### config.mk
export PLATFORM = asap7
export DESIGN_NAME = gcm_seq_ctrl
export DESIGN_NICKNAME = d
export VERILOG_FILES = /design/src/rtl/gcm_pkg.sv /design/src/rtl/gcm_seq_ctrl.sv
export SDC_FILE = /design/constraint.sdc
export NUM_CORES = 1
export LEC_CHECK = 0
export BUFFER_PORTS_ARGS = -buffer_cell BUFx2_ASAP7_75t_R
export CORE_ASPECT_RATIO = 0.7
export CORE_UTILIZATION = 45
export CORNER = BC
export DETAILED_ROUTE_END_ITERATION = 16
export PLACE_DENSITY = 0.72
export RECOVER_POWER = 100
export SLEW_MARGIN = 20
export SYNTH_ARGS = -nofsm -noshare
export SYNTH_HDL_FRONTEND = slang
export SYNTH_SLANG_ARGS = --single-unit
export TNS_END_PERCENT = 5
### constraint.sdc
# times in ps, capacitances in fF
create_clock -name clk -period 420 [get_ports clk]
set_input_delay 0 -clock clk [delete_from_list [all_inputs] [get_ports clk]]
set_output_delay 0 -clock clk [all_outputs]
set_load 5 [all_outputs]
### src/rtl/gcm_pkg.sv
// rtl/gcm_pkg.sv - shared types and default timing constants for the GCM sequencer
// Purpose: command encoding, sequencer state encoding and default hazard gaps.
// Contents:
//   gcm_cmd_e        - command word type carried on cmd_type_i (6..7 unused, illegal)
//   gcm_seq_state_e  - sequencer message-order states
//   *_DEF            - default KEY_WAIT / H_WAIT / DONE_TIMEOUT values
package gcm_pkg;

  typedef enum logic [2:0] {
    CMD_KEY  = 3'd0,
    CMD_IV   = 3'd1,
    CMD_AAD  = 3'd2,
    CMD_DATA = 3'd3,
    CMD_TAG  = 3'd4,
    CMD_END  = 3'd5
  } gcm_cmd_e;

  typedef enum logic [2:0] {
    ST_IDLE,
    ST_KEY_SETTLE,
    ST_KEYED,
    ST_IV_SETTLE,
    ST_AAD,
    ST_DATA,
    ST_TAG_SENT,
    ST_END_WAIT
  } gcm_seq_state_e;

  localparam int KEY_WAIT_DEF     = 12;
  localparam int H_WAIT_DEF       = 24;
  localparam int DONE_TIMEOUT_DEF = 64;

endpackage

### src/rtl/gcm_seq_ctrl.sv
// rtl/gcm_seq_ctrl.sv - command sequencer enforcing GCM message order and hazard gaps
// Purpose: accepts typed 128-bit command words, rejects out-of-order ones, waits out
//   key-expansion and H/J0 settle times, issues one-cycle strobes to the gcm datapath
//   and turns the datapath's tag/auth responses into a per-message completion status.
// Ports:
//   clk, rst_n                      - clock, synchronous active-low reset
//   cmd_vld_i/cmd_rdy_o             - command handshake
//   cmd_type_i/cmd_decrypt_i/cmd_data_i - command type, direction (taken with IV), word
//   gcm_en_o/gcm_decrypt_o          - message active, latched direction
//   gcm_*_vld_o, gcm_end_o          - one-cycle datapath strobes
//   gcm_key_o/gcm_data_o            - key word / IV-AAD-data-tag word (held between strobes)
//   gcm_tag_vld_i/gcm_ok_vld_i/gcm_ok_i - datapath responses
//   busy_o/done_o/auth_ok_o/err_o   - status
module gcm_seq_ctrl
  import gcm_pkg::*;
#(
  parameter int KEY_WAIT     = KEY_WAIT_DEF,
  parameter int H_WAIT       = H_WAIT_DEF,
  parameter int DONE_TIMEOUT = DONE_TIMEOUT_DEF
) (
  input  logic         clk,
  input  logic         rst_n,
  input  logic         cmd_vld_i,
  output logic         cmd_rdy_o,
  input  logic [2:0]   cmd_type_i,
  input  logic         cmd_decrypt_i,
  input  logic [127:0] cmd_data_i,
  output logic         gcm_en_o,
  output logic         gcm_decrypt_o,
  output logic         gcm_key_vld_o,
  output logic         gcm_iv_vld_o,
  output logic         gcm_aad_vld_o,
  output logic         gcm_data_vld_o,
  output logic         gcm_tag_vld_o,
  output logic         gcm_end_o,
  output logic [127:0] gcm_key_o,
  output logic [127:0] gcm_data_o,
  input  logic         gcm_tag_vld_i,
  input  logic         gcm_ok_vld_i,
  input  logic         gcm_ok_i,
  output logic         busy_o,
  output logic         done_o,
  output logic         auth_ok_o,
  output logic         err_o
);

  // Terminal counter values: a settle state lasts exactly WAIT cycles (count 0..WAIT-1).
  localparam logic [7:0] KEY_T = 8'(KEY_WAIT - 1);
  localparam logic [7:0] H_T   = 8'(H_WAIT - 1);
  localparam logic [7:0] TO_T  = 8'(DONE_TIMEOUT - 1);

  gcm_seq_state_e state_q, state_d;
  logic [7:0]     cnt_q, cnt_d;
  logic           tag_seen_q, tag_seen_d;
  logic           rdy_q, dec_q, en_q;

  logic legal, issue, bad, tag_hit, resolve, timeout;

  // State register with the shared wait counter and the decrypt tag-seen flag.
  always_ff @(posedge clk) begin
    if (!rst_n) begin
      state_q    <= ST_IDLE;
      cnt_q      <= 8'd0;
      tag_seen_q <= 1'b0;
    end else begin
      state_q    <= state_d;
      cnt_q      <= cnt_d;
      tag_seen_q <= tag_seen_d;
    end
  end

  // Next-state logic.
  always_comb begin
    state_d = state_q;
    case (state_q)
      ST_IDLE, ST_KEYED: begin
        if (issue) state_d = (cmd_type_i == CMD_KEY) ? ST_KEY_SETTLE : ST_IV_SETTLE;
      end
      ST_KEY_SETTLE: if (cnt_q == KEY_T) state_d = ST_KEYED;
      ST_IV_SETTLE:  if (cnt_q == H_T)   state_d = ST_AAD;
      ST_AAD, ST_DATA: begin
        if (issue) begin
          case (cmd_type_i)
            CMD_DATA: state_d = ST_DATA;
            CMD_TAG:  state_d = ST_TAG_SENT;
            CMD_END:  state_d = ST_END_WAIT;
            default:  state_d = state_q;
          endcase
        end
      end
      ST_TAG_SENT: if (issue) state_d = ST_END_WAIT;
      ST_END_WAIT: if (resolve || timeout) state_d = ST_KEYED;
      default:     state_d = ST_IDLE;
    endcase

    // Counter restarts on every state change; in END_WAIT it freezes once the tag is
    // in, since from then on only the auth result is awaited.
    cnt_d = cnt_q;
    if (state_d != state_q) begin
      cnt_d = 8'd0;
    end else if (state_q == ST_KEY_SETTLE || state_q == ST_IV_SETTLE ||
                 (state_q == ST_END_WAIT && !tag_hit)) begin
      cnt_d = cnt_q + 8'd1;
    end

    tag_seen_d = (state_q == ST_END_WAIT) && (state_d == ST_END_WAIT) && tag_hit;
  end

  // Output decode: command legality and response resolution.
  always_comb begin
    legal = 1'b0;
    case (state_q)
      ST_IDLE:     legal = (cmd_type_i == CMD_KEY);
      ST_KEYED:    legal = (cmd_type_i == CMD_KEY) || (cmd_type_i == CMD_IV);
      ST_AAD:      legal = (cmd_type_i == CMD_AAD) || (cmd_type_i == CMD_DATA) ||
                           (cmd_type_i == CMD_END && !dec_q) ||
                           (cmd_type_i == CMD_TAG && dec_q);
      ST_DATA:     legal = (cmd_type_i == CMD_DATA) ||
                           (cmd_type_i == CMD_END && !dec_q) ||
                           (cmd_type_i == CMD_TAG && dec_q);
      ST_TAG_SENT: legal = (cmd_type_i == CMD_END);
      default:     legal = 1'b0;
    endcase
    issue   = cmd_vld_i && rdy_q && legal;
    bad     = cmd_vld_i && rdy_q && !legal;
    tag_hit = tag_seen_q || gcm_tag_vld_i;
    // Decrypt completes when the auth result arrives with or after the tag.
    resolve = (state_q == ST_END_WAIT) &&
              (dec_q ? (tag_hit && gcm_ok_vld_i) : gcm_tag_vld_i);
    // A tag in the terminal cycle wins over the timeout.
    timeout = (state_q == ST_END_WAIT) && !tag_hit && (cnt_q == TO_T);
  end

  // Registered outputs.
  always_ff @(posedge clk) begin
    if (!rst_n) begin
      rdy_q          <= 1'b0;
      dec_q          <= 1'b0;
      en_q           <= 1'b0;
      gcm_key_vld_o  <= 1'b0;
      gcm_iv_vld_o   <= 1'b0;
      gcm_aad_vld_o  <= 1'b0;
      gcm_data_vld_o <= 1'b0;
      gcm_tag_vld_o  <= 1'b0;
      gcm_end_o      <= 1'b0;
      gcm_key_o      <= '0;
      gcm_data_o     <= '0;
      done_o         <= 1'b0;
      auth_ok_o      <= 1'b0;
      err_o          <= 1'b0;
    end else begin
      rdy_q          <= !(state_d == ST_KEY_SETTLE || state_d == ST_IV_SETTLE ||
                          state_d == ST_END_WAIT);
      gcm_key_vld_o  <= issue && (cmd_type_i == CMD_KEY);
      gcm_iv_vld_o   <= issue && (cmd_type_i == CMD_IV);
      gcm_aad_vld_o  <= issue && (cmd_type_i == CMD_AAD);
      gcm_data_vld_o <= issue && (cmd_type_i == CMD_DATA);
      gcm_tag_vld_o  <= issue && (cmd_type_i == CMD_TAG);
      gcm_end_o      <= issue && (cmd_type_i == CMD_END);
      if (issue && cmd_type_i == CMD_KEY) gcm_key_o <= cmd_data_i;
      if (issue && (cmd_type_i == CMD_IV || cmd_type_i == CMD_AAD ||
                    cmd_type_i == CMD_DATA || cmd_type_i == CMD_TAG))
        gcm_data_o <= cmd_data_i;
      if (issue && cmd_type_i == CMD_IV) begin
        dec_q <= cmd_decrypt_i;
        en_q  <= 1'b1;
      end else if (resolve || timeout) begin
        en_q  <= 1'b0;
      end
      done_o    <= resolve;
      auth_ok_o <= resolve && (dec_q ? gcm_ok_i : 1'b1);
      err_o     <= bad || timeout;
    end
  end

  assign cmd_rdy_o     = rdy_q;
  assign gcm_en_o      = en_q;
  assign gcm_decrypt_o = dec_q;
  assign busy_o        = !(state_q == ST_IDLE || state_q == ST_KEYED);

endmodule

==> flow_summary.json, run 1 <==
{
  "synth_fp_nets": 1464,
  "floorplan.initialDensity_pct": 45.40,
  "whs_ps": 2.007,
  "cts_setup_buffers": 0,
  "crit_slowest_cell": "DFFHQNx1",
  "p_comb_share_pct": 14.4,
  "skew_ps": 7.671,
  "num_antenna_cells": 0,
  "fp-row-count": 60,
  "cts_hold_buf": 355,
  "ys_seq_area_share_pct": 47.70,
  "p_per_area_mw_per_mm2": 8116,
  "wirelength_um": 5571,
  "cts-root-buf": "BUFx8",
  "dr.pass1.iters": 4,
  "seqPwrFrac_pct": 50.0,
  "finalSetupTns_ps": 0,
  "port_buffers": 406,
  "cp_max_fo": 39,
  "final_layout_size_suffix_gt1_share_pct": 61.90,
  "hold_path_class": "input pin to flop",
  "clock_power_share_pct": 35.6,
  "grt_pass1_vias": 14410,
  "slew_headroom_pct": 57.35,
  "cts_buffer_depth": 3,
  "wl_m3_um": 2687,
  "antenna_left": 0,
  "hpwl_um": 3135,
  "pin_count": 407,
  "fin_util_pct": 66.98,
  "slowest_delay_ps": 69,
  "synthToLayoutAreaGrowth_pct": 47.53,
  "cts.clk_slew.worst_paths_ps": 18,
  "nets": 2469,
  "die_x_um": 25.31,
  "drt-initial-drc-count": 370,
  "netlist_instances": 1326,
  "viasPerCell": 7.072,
  "wl_m2_um": 1821,
  "crit_type": "flop to flop",
  "fmax_mhz": 2692,
  "clock_latency_ps": 65,
  "min_period_ps": 371.4,
  "end_kind": "flop",
  "numCtsBuffers": 15,
  "status": "finished clean",
  "dieArea_um2": 463.6,
  "worstPathRequired_ps": 474,
  "crit_chain": "INVx1, OA211x2, OR3x2, NAND2x1, BUFx2, OA211x2, BUFx2",
  "synth-seq-cells": 280,
  "grt_use_total_pct": 12.37,
  "ys_types": 41,
  "rsz0062_at_grt": "false",
  "worst_slew_pin_slew_ps": 136.5,
  "setup_viol": 0,
  "detail_route.wl_per_cell_um": 2.268,
  "ir_worst_vdd_mv": 4.389,
  "routabilityCongestion": 0.5943,
  "design.core.area_um2": 377.0,
  "layout.cells.most_common": "BUFx2",
  "critPathLaunchType": "flop",
  "synthesis.area_um2": 171.2,
  "synth_warnings": 1,
  "cts.sinks": 280,
  "fp.dieH_um": 18.32,
  "p_leak_nw": 178.2,
  "grt_overflow": 0,
  "grt_pass1_wl_um": 7557,
  "cts_max_level": 1,
  "layout_common_cells": "BUFx2, INVx1, DFFHQNx1",
  "cts_resized": 0,
  "fin_crit_sh_pct": 88.43,
  "cts_tree": "done",
  "vias": 17370,
  "hold_viol_final": 0,
  "drv_cap": 0,
  "drc": 0,
  "grt_max_degree": 131,
  "arrival_ps": 426,
  "nFillCells": 1602,
  "p_int_w": 0.001549,
  "net-switching-power_w": 0.0005004,
  "syn_avg_cell_area_um2": 0.1291,
  "netSwitchingFraction_pct": 24.42,
  "dr_wl_m4_um": 764,
  "finalMaxSlewViolations": 0
}
## critical path: cells and delay by family (launching register included)
family | cells | cell delay, ps
DFF | 1 | 69
and+or+nand+nor | 2 | 89
buffers and inverters | 3 | 101
AOI/OAI and AO/OA | 2 | 70
## power groups by stage
stage                     logic (W)  registers [W]  clock network [W]
after floorplan            0.000120        0.00106                  0
after global placement     0.000170        0.00106                  0
after detailed placement   0.000171        0.00106                  0
after CTS                  0.000230        0.00103           0.000729
after global routing       0.000305        0.00102           0.000752
final                      0.000296        0.00102           0.000729
## synthesized netlist by cell type
library cell  instances  area [um^2]
NOR3x1                3       0.4811
AND2x2               15        1.312
INVx3                 2       0.1458
OA31x2                3       0.6561
AO31x2                3       0.6998
AO21x1              259        22.66
AO211x2               2       0.4666
AND4x1                7       0.7144
NAND3x1               1       0.1604
OR2x4                 2       0.2333
INVx1               282        12.33
DFFHQNx1            280        81.65
OA21x2                8       0.8165
AND5x1                2       0.2333
OA211x2             259        30.21
AOI21x1               2       0.2333
OR4x2                 1       0.1166
OR4x1                 4       0.4082
OR3x1                 5       0.4374
BUFx6f               11        1.604
BUFx8                 2       0.3499
AND4x2                8       0.9331
OR5x1                 3       0.3499
XOR2x2                1       0.1604
OR3x4                 1       0.1312
AND3x1               15        1.312
AOI211x1              1       0.1750
BUFx2                99        7.217
NOR2x1                8       0.6998
AO22x1                2       0.2624
XNOR2x2               6       0.9623
AND5x2                1       0.2916
AO221x2               1       0.1604
AOI22x1               1       0.1458
INVx4                 1      0.08748
INVx2                 1      0.05832
NAND2x1               9       0.7873
BUFx3                 9       0.7873
OAI21x1               2       0.2333
AO32x1                3       0.3499
NAND2x2               1       0.1458
## layout make-up
type | count | area (um^2) | share of cell area, %
multi-input cells | 639 | 66.89 | 26.49
flip-flops and latches | 280 | 81.65 | 32.33
clock buffers | 20 | 5.468 | 2.165
inverters | 286 | 12.61 | 4.994
well taps | 120 | 3.499 | 1.386
clock inverters | 2 | 0.4520 | 0.1790
repair buffers | 1109 | 81.95 | 32.45
## per-stage QoR
stage | std cells | power (W) | setup slack, ps | instance area [um^2]
2_1_floorplan | 1326 | 0.001179 | 185.3 | 171.2
3_3_place_gp | 1750 | 0.001230 | 100.3 | 196.7
3_5_place_dp | 1750 | 0.001231 | 100.3 | 196.7
4_1_cts | 2127 | 0.001985 | 92.41 | 228.5
5_1_grt | 2456 | 0.002081 | 42.78 | 252.5
6_report | 2456 | 0.002049 | 48.59 | 252.5
## sequential cells by signal, summed over array words and instances, names as in the netlist
name / cells
state_q: 3
gcm_iv_vld_o: 1
gcm_decrypt_o: 1
gcm_data_o: 128
done_o: 1
cnt_q: 8
gcm_key_o: 128
tag_seen_q: 1
gcm_key_vld_o: 1
gcm_en_o: 1
auth_ok_o: 1
gcm_tag_vld_o: 1
gcm_data_vld_o: 1
err_o: 1
gcm_end_o: 1
gcm_aad_vld_o: 1
cmd_rdy_o: 1
## final timing paths
path | startpoint | endpoint | slack, ps | depth (start not counted)
max | state_q[1]$_SDFF_PN0_ | gcm_key_o[108]$_SDFFE_PN0P_ | 49 | 7
min | cmd_data_i[71] | gcm_key_o[71]$_SDFFE_PN0P_ | 2 | 6
max reg2reg | state_q[1]$_SDFF_PN0_ | gcm_key_o[108]$_SDFFE_PN0P_ | 49 | 7
min reg2reg | gcm_key_o[56]$_SDFFE_PN0P_ | gcm_key_o[56]$_SDFFE_PN0P_ | 65 | 3
## cell families (layout without fill, tap and decap cells)
logic type      Yosys count  in the layout  synth area share [%]
xor+xnor                  7              7                0.6559
compound gates          546            546                 33.34
buf+inv                 407           1417                 13.19
flops                   280            280                 47.70
simple gates             86             86                 5.111
## layer usage
| layer | track usage [%] | vias to the layer above | share of wire, % |
|---|---|---|---|
| M4 | 5.372 | 315 | 14 |
| M5 | 4.099 | 4 | 5.3 |
| M7 | 0 | - | 0 |
| M1 | - | 6492 | - |
| M6 | 0.07935 | 2 | 0.054 |
| M2 | 27.98 | 9081 | 33 |
| M3 | 23.45 | 1474 | 48 |
No activity file was read; power rests on OpenSTA's default activity.
==> run 2, diff against run 1 <==
- clock period: 420 -> 430 ps (I/O delays scaled with it)
==> run 2 against run 1 <==
Against the previous run: global-route usage rose by 0.14 points; non-clock buffer count is 17 higher; via count increased by 1.1%; core utilization increased by 0.33 points; sequential cell count is the same; clock skew increased by 2.0 ps; clock power shrank 2%; first-iteration DRC count up 12%; total power is 2.2% lower; final area up 0.50%; worst hold slack worse by 0.49 ps; clock-buffer cell count down 2.
==> flow_summary.json, run 2 (synthesis gave the netlist of run 1 again) <==
{
  "status": "finished clean",
  "hpwl_um": 3126,
  "wl_m3_um": 2737,
  "setup.worst_path.start": "state_q[1]$_SDFF_PN0_",
  "cts-root-buf": "BUFx8",
  "grt_use_total_pct": 12.51,
  "antenna_left": 0,
  "numCtsBuffers": 15,
  "viasPerCell": 7.087,
  "net-switching-power_w": 0.0005096,
  "p_int_w": 0.001495,
  "floorplan.initialDensity_pct": 45.40,
  "routabilityCongestion": 0.5666,
  "hold_path_class": "input pin to flop",
  "drv_cap": 0,
  "grt_pass1_wl_um": 7611,
  "crit_slowest_cell": "BUFx2",
  "dieArea_um2": 463.6,
  "detail_route.wl_per_cell_um": 2.281,
  "p_comb_share_pct": 14.6,
  "num_antenna_cells": 0,
  "ir_worst_vdd_mv": 4.007,
  "final_layout_size_suffix_gt1_share_pct": 62.37,
  "place_area_um2": 196.5,
  "critPathTopFamily": "compound AO/OA/AOI/OAI gates",
  "cts.sinks": 280,
  "skew_ps": 9.717,
  "dr_wl_m4_um": 793,
  "seqPwrFrac_pct": 49.9,
  "final_area_um2": 253.8,
  "clock_power_share_pct": 35.5,
  "critPathLaunchType": "flop",
  "grt_pass1_vias": 14350,
  "port_buffers": 406,
  "rsz0062_at_grt": "false",
  "p_leak_nw": 178.6,
  "fp.dieH_um": 18.32,
  "crit_type": "flop to flop",
  "wl_m2_um": 1818,
  "slowest_delay_ps": 73,
  "finalSetupTns_ps": 0,
  "arrival_ps": 451,
  "worst_slew_pin_slew_ps": 219.1,
  "p_per_area_mw_per_mm2": 7900,
  "cts_max_level": 1,
  "vias": 17550,
  "fp-row-count": 60,
  "place_ws_ps": 88.85,
  "slew_headroom_pct": 31.54,
  "top_regs": "gcm_data_o: 128 flops, gcm_key_o: 128 flops, cnt_q: 8 flops",
  "end_kind": "flop",
  "design.core.area_um2": 377.0,
  "layout_common_cells": "BUFx2, INVx1, DFFHQNx1",
  "path_buf_inv": 3,
  "finalMaxSlewViolations": 0,
  "cts_tree": "done",
  "fmax_mhz": 2516,
  "hold_viol_final": 0,
  "die_x_um": 25.31,
  "synthToLayoutAreaGrowth_pct": 48.26,
  "crit_chain": "INVx1, OA211x2, OA21x2, OA31x2, NAND2x2, BUFx2, OA211x2, BUFx2",
  "cp_max_fo": 60,
  "cts_buffer_depth": 3,
  "netSwitchingFraction_pct": 25.42,
  "p_total_w": 0.002005,
  "grt_max_degree": 115,
  "drc": 0,
  "pin_count": 407,
  "fin_crit_sh_pct": 92.43,
  "layout.cells.most_common": "BUFx2",
  "reg2reg_from": "state_q[1]$_SDFF_PN0_",
  "cts_setup_buffers": 0,
  "cts_hold_buf": 358,
  "cts_resized": 0,
  "worst_slack_ps": 32.54,
  "setup_viol": 0,
  "drt-initial-drc-count": 414,
  "grt_overflow": 0,
  "cts.clk_slew.worst_paths_ps": 22,
  "worstPathRequired_ps": 483,
  "nets": 2486,
  "min-delay-start": "cmd_data_i[28]",
  "nFillCells": 1530,
  "dr.pass1.iters": 4,
  "wirelength_um": 5651,
  "clock_latency_ps": 68,
  "min_period_ps": 397.5
}
-- run 2: worst reg2reg max path: stages (launching register included) --
cell      delay [ps]
DFFHQNx1          69
INVx1             39
OA211x2           35
OA21x2            21
OA31x2            46
NAND2x2           26
BUFx2             73
OA211x2           61
BUFx2             14
-- run 2: path summary, 6_finish.rpt --
check | slack [ps] | cells after the start | endpoint
setup / recovery | 33 | 8 | gcm_data_o[85]$_SDFFE_PN0P_
setup reg to reg | 33 | 8 | gcm_data_o[85]$_SDFFE_PN0P_
hold / removal | 2 | 6 | gcm_key_o[28]$_SDFFE_PN0P_
hold reg to reg | 57 | 3 | gcm_en_o$_SDFFE_PN0P_
-- run 2: area by class of cell --
class                           count  area, um^2  share of cell area [%]
Tap cell                          120       3.499                   1.379
Multi-Input combinational cell    639       67.02                   26.41
Clock buffer                       18       5.045                   1.988
Sequential cell                   280       81.65                   32.17
Inverter                          286       12.61                   4.970
Clock inverter                      8       1.064                  0.4194
Timing Repair Buffer             1126       82.89                   32.66
-- run 2: layer usage --
layer / GRT usage, % / share of wire (%)
M2: 28.55 / 32
M7: 0 / 0
M5: 4.039 / 5.3
M6: 0 / 0
M3: 23.83 / 48
M4: 5.198 / 14
-- run 2: metrics by stage --
stage / hold slack [ps] / std cells / utilization [%]
4_1_cts: -46.54 / 2133 / 60.65
3_3_place_gp: 16.88 / 1749 / 52.10
3_5_place_dp: 16.88 / 1749 / 52.10
6_report: 1.512 / 2477 / 67.31
5_1_grt: -0.6831 / 2477 / 67.31
2_1_floorplan: 5.118 / 1326 / -
-- run 2: power groups by stage --
stage                     combinational (W)  clock [W]  sequential, W
after floorplan                    0.000117          0        0.00103
after global placement             0.000167          0        0.00104
after detailed placement           0.000167          0        0.00104
after CTS                          0.000226   0.000713        0.00100
after global routing               0.000302   0.000737       0.000999
final                              0.000293   0.000712       0.000999
==> run 3, diff against run 2 <==
- BUFFER_PORTS_ARGS: -buffer_cell BUFx2_ASAP7_75t_R -> -buffer_cell BUFx3_ASAP7_75t_R
- MAX_ROUTING_LAYER: default -> M5
==> run 3 against run 2 <==
Against the previous run: final area rose by 0.35%; register-to-register slack better by 14 ps; via count is 0.88% lower; non-clock buffer count shrank 17; critical path depth shrank 1; worst setup slack improved by 14 ps; worst hold slack got worse by 0.96 ps; clock-buffer cell count rose by 3; wire length is 0.28% higher; total power increased by 1.4%; core utilization up 0.24 points; clock skew down 2.5 ps; highest routed layer unchanged.
==> flow_summary.json, run 3 (synthesis gave the netlist of run 1 again) <==
{
  "port_buffers": 406,
  "dieArea_um2": 463.6,
  "finalMaxSlewViolations": 0,
  "clock_latency_ps": 65,
  "cts-root-buf": "BUFx8",
  "rsz0062_at_grt": "false",
  "floorplan.initialDensity_pct": 45.40,
  "slew_headroom_pct": 25.59,
  "worstRegToRegCells": 7,
  "fin_crit_sh_pct": 89.28,
  "p_leak_nw": 181.3,
  "whs_path_depth": 4,
  "antenna_left": 0,
  "p_comb_share_pct": 14.8,
  "worstPathRequired_ps": 483,
  "grt_overflow": 0,
  "final_area_um2": 254.7,
  "grt_pass1_vias": 14280,
  "wirelength_um": 5667,
  "pin_count": 407,
  "vias": 17400,
  "cts_max_level": 1,
  "grt_pass1_wl_um": 7599,
  "crit_chain": "INVx1, OA211x2, OR3x2, NAND2x1, BUFx2, OA211x2, BUFx2",
  "cp_max_fo": 38,
  "nFillCells": 1718,
  "r2r_slack_ps": 46,
  "fp-row-count": 60,
  "arrival_ps": 437,
  "final_layout_size_suffix_gt1_share_pct": 61.95,
  "viasPerCell": 7.076,
  "worst_r2r_endpoint": "gcm_key_o[19]$_SDFFE_PN0P_",
  "crit_type": "flop to flop",
  "multi_input_area_um2": 66.89,
  "fmax_mhz": 2605,
  "design.core.area_um2": 377.0,
  "hpwl_um": 3051,
  "cts_setup_buffers": 0,
  "layout_common_cells": "BUFx2, INVx1, DFFHQNx1",
  "slowest_delay_ps": 99,
  "fin_util_pct": 67.54,
  "setup_viol": 0,
  "cts_tree": "done",
  "hold_path_class": "input pin to flop",
  "num_antenna_cells": 0,
  "ir_worst_vdd_mv": 4.336,
  "top_regs": "gcm_data_o: 128 flops, gcm_key_o: 128 flops, cnt_q: 8 flops",
  "dr.pass1.iters": 4,
  "finalSetupTns_ps": 0,
  "netSwitchingFraction_pct": 24.57,
  "p_per_area_mw_per_mm2": 7979,
  "p_int_w": 0.001533,
  "wl_m3_um": 2767,
  "fp.dieH_um": 18.32,
  "regArea_um2": 81.65,
  "drt-initial-drc-count": 388,
  "critPathLaunchType": "flop",
  "end_kind": "flop",
  "synthToLayoutAreaGrowth_pct": 48.78,
  "net-switching-power_w": 0.0004993,
  "numCtsBuffers": 15,
  "crit_slowest_cell": "NAND2x1",
  "status": "finished clean",
  "drc": 0,
  "clock_power_share_pct": 36.0,
  "seqPwrFrac_pct": 49.3,
  "reg2reg_from": "state_q[1]$_SDFF_PN0_",
  "layout.cells.most_common": "BUFx2",
  "wl_m2_um": 1879,
  "hold_path_end": "cnt_q[0]$_SDFFE_PP0P_",
  "cts.clk_slew.worst_paths_ps": 15,
  "drv_cap": 0,
  "cts_buffer_depth": 3,
  "path_buf_inv": 3,
  "grt_max_degree": 131,
  "grt_use_total_pct": 16.20,
  "place_area_um2": 202.4,
  "nets": 2469,
  "hold_viol_final": 0,
  "worst_slew_pin_slew_ps": 238.1,
  "die_x_um": 25.31,
  "detail_route.wl_per_cell_um": 2.305,
  "min_period_ps": 383.9,
  "skew_ps": 7.267,
  "routabilityCongestion": 0.6345,
  "cts.sinks": 280,
  "critPathTopFamily": "simple AND/OR/NAND/NOR gates",
  "dr_wl_m4_um": 727,
  "min-delay-start": "rst_n"
}
run 3: what timing repair did:
action,CTS,global route
endpoints found under the hold margin,279,176
setup endpoints to repair,0,0
hold buffers,356,326
resized for setup,0,0
run 3: layer usage:
metal  part of all wire (%)  global-route usage, %
M2                       33                  28.28
M3                       49                  23.71
M4                       13                  4.890
M5                      5.1                  4.299
M6                        0                      -
M7                        0                      -
run 3: cell type report:
class / instances / area share, %
inverter: 286 / 4.952
timing repair buffer: 1109 / 32.90
tap: 120 / 1.374
multi-input combinational: 639 / 26.27
sequential: 280 / 32.06
clock inverter: 4 / 0.2405
clock buffer: 21 / 2.210
run 3: through the flow:
step | total power, W | hold slack (ps) | std cells | worst slack, ps
finish | 0.002032 | 0.5478 | 2459 | 46.09
global route | 0.002063 | -0.7756 | 2459 | 34.47
CTS | 0.001971 | -45.69 | 2130 | 93.06
detailed placement | 0.001216 | 16.04 | 1749 | 102.8
global placement | 0.001216 | 16.05 | 1749 | 100.9
floorplan | 0.001152 | 5.118 | 1326 | 195.3
run 3: worst min-delay path, stage by stage:
cell and delay (ps):
BUFx2 11, BUFx3 23, AND2x2 27, AND4x2 13
run 3: how the worst max path moves through the flow:
stage | startpoint | endpoint | cells past startpoint | slack [ps]
final | state_q[1]$_SDFF_PN0_ | gcm_key_o[19]$_SDFFE_PN0P_ | 7 | 46
after global routing | state_q[1]$_SDFF_PN0_ | gcm_key_o[18]$_SDFFE_PN0P_ | 7 | 34
after CTS | state_q[1]$_SDFF_PN0_ | gcm_data_o[106]$_SDFFE_PN0P_ | 8 | 93
after detailed placement | state_q[1]$_SDFF_PN0_ | gcm_data_o[112]$_SDFFE_PN0P_ | 7 | 103
after global placement | state_q[1]$_SDFF_PN0_ | gcm_data_o[94]$_SDFFE_PN0P_ | 7 | 101
after floorplan | gcm_decrypt_o$_SDFFE_PN0P_ | gcm_data_o[100]$_SDFFE_PN0P_ | 8 | 195
run 3: power by group through the flow:
stage	Combinational (W)	Clock, W	Sequential [W]
after floorplan	0.000117	0	0.00103
after global placement	0.000180	0	0.00104
after detailed placement	0.000181	0	0.00104
after CTS	0.000238	0.000729	0.00100
after global routing	0.000308	0.000755	0.00100
final	0.000300	0.000731	0.00100
